$ cat src/rtl/beat_sequencer.sv
// beat_sequencer: run-control sequencer for the four-beat machine cycle.
// Define BEAT_SEQ_HALT_EN to honour the datapath halt and panel resume.
module beat_sequencer #(
    parameter int CNT_W = 8
) (
    input  logic             clk,
    input  logic             rst,
    input  logic             start,
    input  logic             step,
    input  logic             stop,
    input  logic             halt,
    input  logic             resume,
    output logic [3:0]       slow,
    output logic             quick,
    output logic             busy,
    output logic             halted,
    output logic [CNT_W-1:0] cycle_cnt
);

    typedef enum logic [1:0] {
        IDLE   = 2'b00,
        RUN    = 2'b01,
        STEP   = 2'b10,
        HALTED = 2'b11
    } state_t;

    state_t           state;
    state_t           state_n;
    logic [1:0]       ph;
    logic [1:0]       ph_n;
    logic             stop_pend;
    logic             pend_n;
    logic [CNT_W-1:0] cnt_n;
    logic             act_n;
    logic [3:0]       slow_n;
    logic             halt_take;
    logic             resume_take;

`ifdef BEAT_SEQ_HALT_EN
    assign halt_take   = halt;
    assign resume_take = resume;
`else
    logic unused_in;
    assign unused_in   = halt ^ resume;
    assign halt_take   = 1'b0;
    // HALTED cannot be entered here; fall back to IDLE if it ever is
    assign resume_take = 1'b1;
`endif

    always_comb begin
        state_n = state;
        ph_n    = ph;
        pend_n  = stop_pend;
        cnt_n   = cycle_cnt;
        unique case (state)
            IDLE: begin
                ph_n   = 2'd0;
                pend_n = 1'b0;
                if (start) begin
                    state_n = RUN;
                end else if (step) begin
                    state_n = STEP;
                end
            end
            RUN, STEP: begin
                pend_n = stop_pend | stop;
                if (ph == 2'd3) begin
                    cnt_n = cycle_cnt + CNT_W'(1);
                    ph_n  = 2'd0;
                    if (halt_take) begin
                        state_n = HALTED;
                    end else if (state == STEP || stop_pend || stop) begin
                        state_n = IDLE;
                    end
                end else begin
                    ph_n = ph + 2'd1;
                end
                if (state_n != RUN && state_n != STEP) begin
                    pend_n = 1'b0;
                end
            end
            HALTED: begin
                ph_n   = 2'd0;
                pend_n = 1'b0;
                if (resume_take) begin
                    state_n = IDLE;
                end
            end
        endcase
    end

    assign act_n  = (state_n == RUN) || (state_n == STEP);
    assign slow_n = act_n ? (4'b1000 >> ph_n) : 4'b0000;

    // Outputs are registered from the next-state values so they align with state.
    always_ff @(posedge clk or negedge rst) begin
        if (!rst) begin
            state     <= IDLE;
            ph        <= 2'd0;
            stop_pend <= 1'b0;
            cycle_cnt <= '0;
            slow      <= 4'b0000;
            quick     <= 1'b0;
            busy      <= 1'b0;
            halted    <= 1'b0;
        end else begin
            state     <= state_n;
            ph        <= ph_n;
            stop_pend <= pend_n;
            cycle_cnt <= cnt_n;
            slow      <= slow_n;
            quick     <= act_n & ~cnt_n[0];
            busy      <= act_n;
            halted    <= (state_n == HALTED);
        end
    end

endmodule

$ cat config.mk
export PLATFORM = asap7
export DESIGN_NAME = beat_sequencer
export DESIGN_NICKNAME = d
export VERILOG_FILES = /design/src/rtl/beat_sequencer.sv
export SDC_FILE = /design/constraint.sdc
export NUM_CORES = 1
export LEC_CHECK = 0
export BUFFER_PORTS_ARGS = -buffer_cell BUFx2_ASAP7_75t_R
export CAP_MARGIN = 20
export CORE_MARGIN = 1
export CORE_UTILIZATION = 53
export CORNER = TC
export DETAILED_ROUTE_END_ITERATION = 12
export PLACE_DENSITY = 0.79
export SYNTH_ARGS = -nofsm -noshare
export SYNTH_HDL_FRONTEND = slang
export SYNTH_SLANG_ARGS = --single-unit
$ cat constraint.sdc
# times in ps, capacitances in fF
create_clock -name clk -period 290 [get_ports clk]
set_clock_uncertainty 20 [all_clocks]
set_input_delay 29 -clock clk [delete_from_list [all_inputs] [get_ports clk]]
set_output_delay 29 -clock clk [all_outputs]
set_load 2 [all_outputs]
; ---- Yosys cells after proc, flatten, opt, wreduce, memory -nomap -nowiden
; Cells that the tools add are included.
; W data, S select, Z words.
[totals]
out_inout_bits = 15
input_bits = 7
ff_bits = 20
[classes]
n_eq_ne = 9
addsub = 2
muxes = 13
bitwise = 3
shifts = 1
reduce_logical = 8
[op_table]
columns = cell, count
row1 = $mux W2, 6
row2 = $eq A2 B2 Y1 const B, 5
row3 = $add A8 B1 Y8 const B, 1
row4 = $pmux W2 S3, 1
row5 = $eq A2 B1 Y1 const B, 2
row6 = $mux W4, 1
row7 = $pmux W2 S2, 1
row8 = $reduce_or A2 Y1, 2
row9 = $shr A4 B2 Y4 const A, 1
row10 = $logic_or A1 B1 Y1, 3
row11 = $mux W1, 3
row12 = $add A2 B1 Y2 const B, 1
row13 = $logic_not A2 Y1, 1
row14 = $ne A2 B1 Y1 const B, 1
row15 = $ne A2 B2 Y1 const B, 1
row16 = $pmux W1 S2, 1
row17 = $reduce_and A2 Y1, 1
row18 = $and A1 B1 Y1, 1
row19 = $logic_and A1 B1 Y1, 1
row20 = $not A1 Y1, 1
row21 = $or A1 B1 Y1, 1

; ---- Depth between registers and ports, before layout
[depth]
depth_word = 10
depth_mapped = 5
depth_no_buf = 4

; ---- Worst setup path before layout
; No wires, ideal clock.
[synth_path]
kind = register to register
from = register state[0]
to = register cycle_cnt[5]
arrival_time_ps = 228.2
stages_incl_launch_ff = 6
path_slack_ps = 15.3
setup_ps = 26.5
cell_sequence = DFFASRHQNx1 -> XNOR2x1 -> OR4x1 -> BUFx6f -> OR4x1 -> XNOR2x1
[synth_via]
elab_chain_len = 3
word_cells_on_any_way = 4
cone_classes = 2 x eq/ne / 2 x reduce/logical
[synth_rtl]
columns = element, line_no
row1 = start: declaration, 27  ; state_t state;
row2 = start signal: assignment, 107  ; state <= state_n;
row3 = $eq A2 B2 Y1 / $eq A2 B1 Y1 (equally long branches), 55  ; unique case (state)
row4 = $reduce_or A2 Y1 (*), 55
row5 = $reduce_and A2 Y1 (no line) (*), n/a
row6 = end signal: assignment, 110  ; cycle_cnt <= cnt_n;
row7 = end: declaration, 17  ; output logic [CNT_W-1:0] cycle_cnt
; Every way passes the cells marked *; elsewhere a longest branch is shown, timed or not.
; A chain may end at the register's enable or synchronous reset.

; ---- Worst setup path after layout
[layout_path]
from = register ph[0]
to = register cycle_cnt[7]
[layout_via]
elab_chain_len = 2
[layout_rtl]
columns = element, line_no
row1 = start: declaration, 29  ; logic [1:0] ph;
row2 = start signal: assignment, 108  ; ph <= ph_n;
row3 = $eq A2 B2 Y1, 67  ; if (ph == 2'd3) begin
row4 = $reduce_and A2 Y1 (no line), n/a
; No other way between the ends.

==> results.py <==
metrics = {
    "pwr": {
        "power_switching_share_pct": 35.32,
        "vdd_drop_max_mv": 6.207,
        "comb_power_share_pct": 43.8,
        "power.share.sequential_pct": 43.7,
        "power.leakage_uw": 0.01056,
        "p_per_area_nw_per_um2": 17840,
        "internal_power_uw": 188.3,
        "power_frac_clock_pct": 12.5,
        "finalPower_uw": 291.1,
        "net_switching_power_of_the_design_uw": 102.8,
    },
    "setup_path": {
        "crit_fanout": 5,
        "endpoint_kind": "flip-flop",
        "worst-endpoint-arrival_ps": 281,
        "path_cells": "OR2x2, OR4x1, OR3x1, XNOR2x2",
        "r2r-end": "cycle_cnt[7]",
        "worst_setup_path_start_kind": "flip-flop",
        "internal_reg_to_reg_setup_slack_ps": 20,
        "cpMaxStageDelayCell": "DFFASRHQNx1",
        "worst_path_largest_cell_delay_ps": 76,
        "crit-reg2reg-launch": "ph[0]",
        "critPathKind": "flip-flop to flip-flop",
        "r2r_cells": 4,
        "required_ps": 302,
    },
    "sta": {
        "fin_setup_tns_ps": 0,
        "setup_viol_count_final": 0,
        "post-route-period-util_pct": 93.06,
        "timing.final.crit_period_ps": 269.9,
        "postLayoutSetupSlackWorst_ps": 20.14,
        "fmax_mhz": 3706,
        "final_hold_viol_count": 0,
        "setup_repair_after_global_routing_missed_its_margin": "no",
        "finalMaxSlewViolations": 0,
        "maxSlewHeadroom_pct": 73.62,
        "tightestPinTransition_ps": 84.41,
    },
    "global_routing": {
        "global_route_wire_length_before_repair_um": 325,
        "grt_use_total_pct": 5.294,
        "grt_max_degree": 20,
        "grt_total_ovfl": 0,
        "first_global_vias": 759,
    },
    "clock_tree": {
        "number_of_sinks_driven_by_the_clock_tree": 19,
        "h-tree-depth": 1,
        "postCtsSetupBuffers": 0,
        "cts_tree": "built",
        "tritoncts.num_buffers": 3,
        "ctsRootBufferMaster": "BUFx2",
        "clock_latency_ps": 45,
        "cts-root-to-sink-buffers": 2,
        "clkSlewWorstSetupHoldPaths_ps": 31,
    },
    "placed_design": {
        "placement.setup.worst_slack_ps": 24.37,
        "gp_congestion": 0.4686,
        "place.detailed.hpwl_um": 149.4,
        "place.port_buffers": 18,
    },
    "synth": {
        "synth-seq-area-share_pct": 57.18,
        "syn_inst": 82,
        "synth_cell_type_count": 21,
        "synth.cell_area_sq_um": 12.60,
        "synth_area_per_cell_sq_um": 0.1536,
        "synth-seq-cells": 19,
        "yosysWarningCount": 1,
        "synth.top_cells.by_area": "DFFASRHQNx1 (57%), INVx1 (7.3%), XNOR2x2 (6.4%)",
        "synth.top_cell.area_share_pct": 57.18,
        "largest_area_contributor_in_the_synthesized_netlist": "DFFASRHQNx1",
    },
    "floorplan": {
        "chipHeight_um": 6.875,
        "core_area_sq_um": 22.06,
        "die-width_um": 6.875,
        "die-area_sq_um": 47.27,
        "num_io_pins": 22,
        "start_util_pct": 57.10,
        "placement_rows": 17,
    },
    "drt": {
        "avgViaCountPerCell": 4.758,
        "wl_m4_um": 14,
        "totalWireLength_um": 187,
        "detail-route-antenna-nets": 0,
        "drtIter0Drc": 25,
        "wl_per_cell_um": 1.161,
        "via_count": 766,
        "drc": 0,
        "wl_m3_um": 97,
        "drt-pass1-iter-count": 2,
        "detail_route.wirelength.m2_um": 68,
    },
    "run_status": {
        "run_status": "complete, no violations",
    },
    "layout": {
        "layout.filler_cells": 116,
        "nets": 135,
        "antenna-diode-count": 0,
        "layout-drive-gt1-share_pct": 37.80,
        "area.growth.synth_to_final_pct": 29.51,
    },
    "worst_hold_path": {
        "hold_path_depth": 4,
        "hold_path.class": "primary input to flip-flop",
        "holdPathEnd": "state[1]",
        "min_from": "start",
    },
    "flow_run": {
        "max_cap_viol_count": 0,
    },
}
## power by group through the flow
| stage | logic, uW | registers [uW] | clock network, uW |
|---|---|---|---|
| 6_report | 128 | 127 | 36.3 |
| 5_1_grt | 134 | 129 | 38.5 |
| 2_1_floorplan | 95.0 | 130 | 0 |
| 3_5_place_dp | 127 | 130 | 0 |
| 4_1_cts | 128 | 127 | 36.5 |
| 3_3_place_gp | 125 | 129 | 0 |
## Yosys cell counts, drive strengths merged
cell type / number
OR2: 4
OA21: 2
DFFASRHQN: 19
OR3: 3
AO21: 1
OAI21: 2
TIELO: 1
TIEHI: 1
OR4: 3
NAND2: 2
AOI21: 1
INV: 21
BUF: 3
NOR2: 1
AND2: 3
XNOR2: 7
XOR2: 1
AND3: 4
OA211: 3
## sequential cells by signal, indices dropped and copies added (netlist names)
name,cells
busy,1
quick,1
stop_pend,1
state,2
slow,4
ph,2
cycle_cnt,8
## cells in the final DEF, fill, tap and decap left out, types with 2 or more instances in the layout
cell type    Yosys  final
OR4x1            3      3
OAI21x1          2      2
XNOR2x2          5      5
OR3x1            3      3
OA21x2           2      2
OR2x2            4      4
DFFASRHQNx1     19     19
INVx1           21     21
AND2x2           3      3
OA211x2          3      3
AND3x1           4      4
TIEHIx1          1     19
XNOR2x1          2      2
BUFx3            0      3
NAND2x1          2      2
BUFx2            2     27
## per-stage QoR
stage / std cells / cell area, sq um / util [%] / hold WS (ps)
after floorplan: 100 / 13.38 / - / -12.16
after global placement: 152 / 15.66 / 70.98 / 22.64
after detailed placement: 152 / 15.66 / 70.98 / 22.71
after CTS: 161 / 16.32 / 73.96 / 7.231
after global routing: 161 / 16.32 / 73.96 / 6.249
final: 161 / 16.32 / 73.96 / 7.681
## final cells by class
cell class | instances | area, sq um | area share (%)
Sequential cell | 19 | 7.203 | 44.15
Multi-Input combinational cell | 37 | 4.097 | 25.11
Timing Repair Buffer | 26 | 1.939 | 11.89
Tap cell | 34 | 0.9914 | 6.077
Inverter | 21 | 0.9185 | 5.630
Tie cell | 20 | 0.8748 | 5.362
Clock buffer | 4 | 0.2916 | 1.787
## critical path, delay by kind of cell (launching register included)
family	cells	cell delay, ps
xor+xnor	1	30
flops	1	76
simple gates	3	129
## worst max path at each step
stage / start / end / slack, ps / cells past startpoint
6_report: ph[0] / cycle_cnt[7] / 20 / 4
5_1_grt: ph[0] / cycle_cnt[7] / 14 / 4
4_1_cts: ph[0] / cycle_cnt[7] / 21 / 4
3_5_place_dp: ph[0] / cycle_cnt[7] / 24 / 4
3_3_place_gp: ph[0] / cycle_cnt[7] / 26 / 4
2_1_floorplan: state[0] / cycle_cnt[5] / 15 / 5
## cells by family after synthesis
| family | after synthesis | share of synthesized area [%] |
|---|---|---|
| other | 2 | 0.6944 |
| DFF | 19 | 57.18 |
| buffers and inverters | 24 | 9.606 |
| xor gates and xnor gates | 8 | 10.42 |
| AOI/OAI and AO/OA | 9 | 7.870 |
| and+or+nand+nor | 20 | 14.24 |
## layer usage
layer	vias up	GRT usage, %	share of wire (%)
M1	311	-	-
M7	-	0	0
M5	0	2.364	3.7
M2	397	11.07	36
M4	14	1.715	7.5
M3	44	10.74	52
M6	0	0	0
## timing repair
action	4_1_cts	5_1_grt
hold buffers	5	0
hold endpoints to repair	21	0
gates resized for setup	0	0
Note: power is estimated with default switching activity, not from simulation.
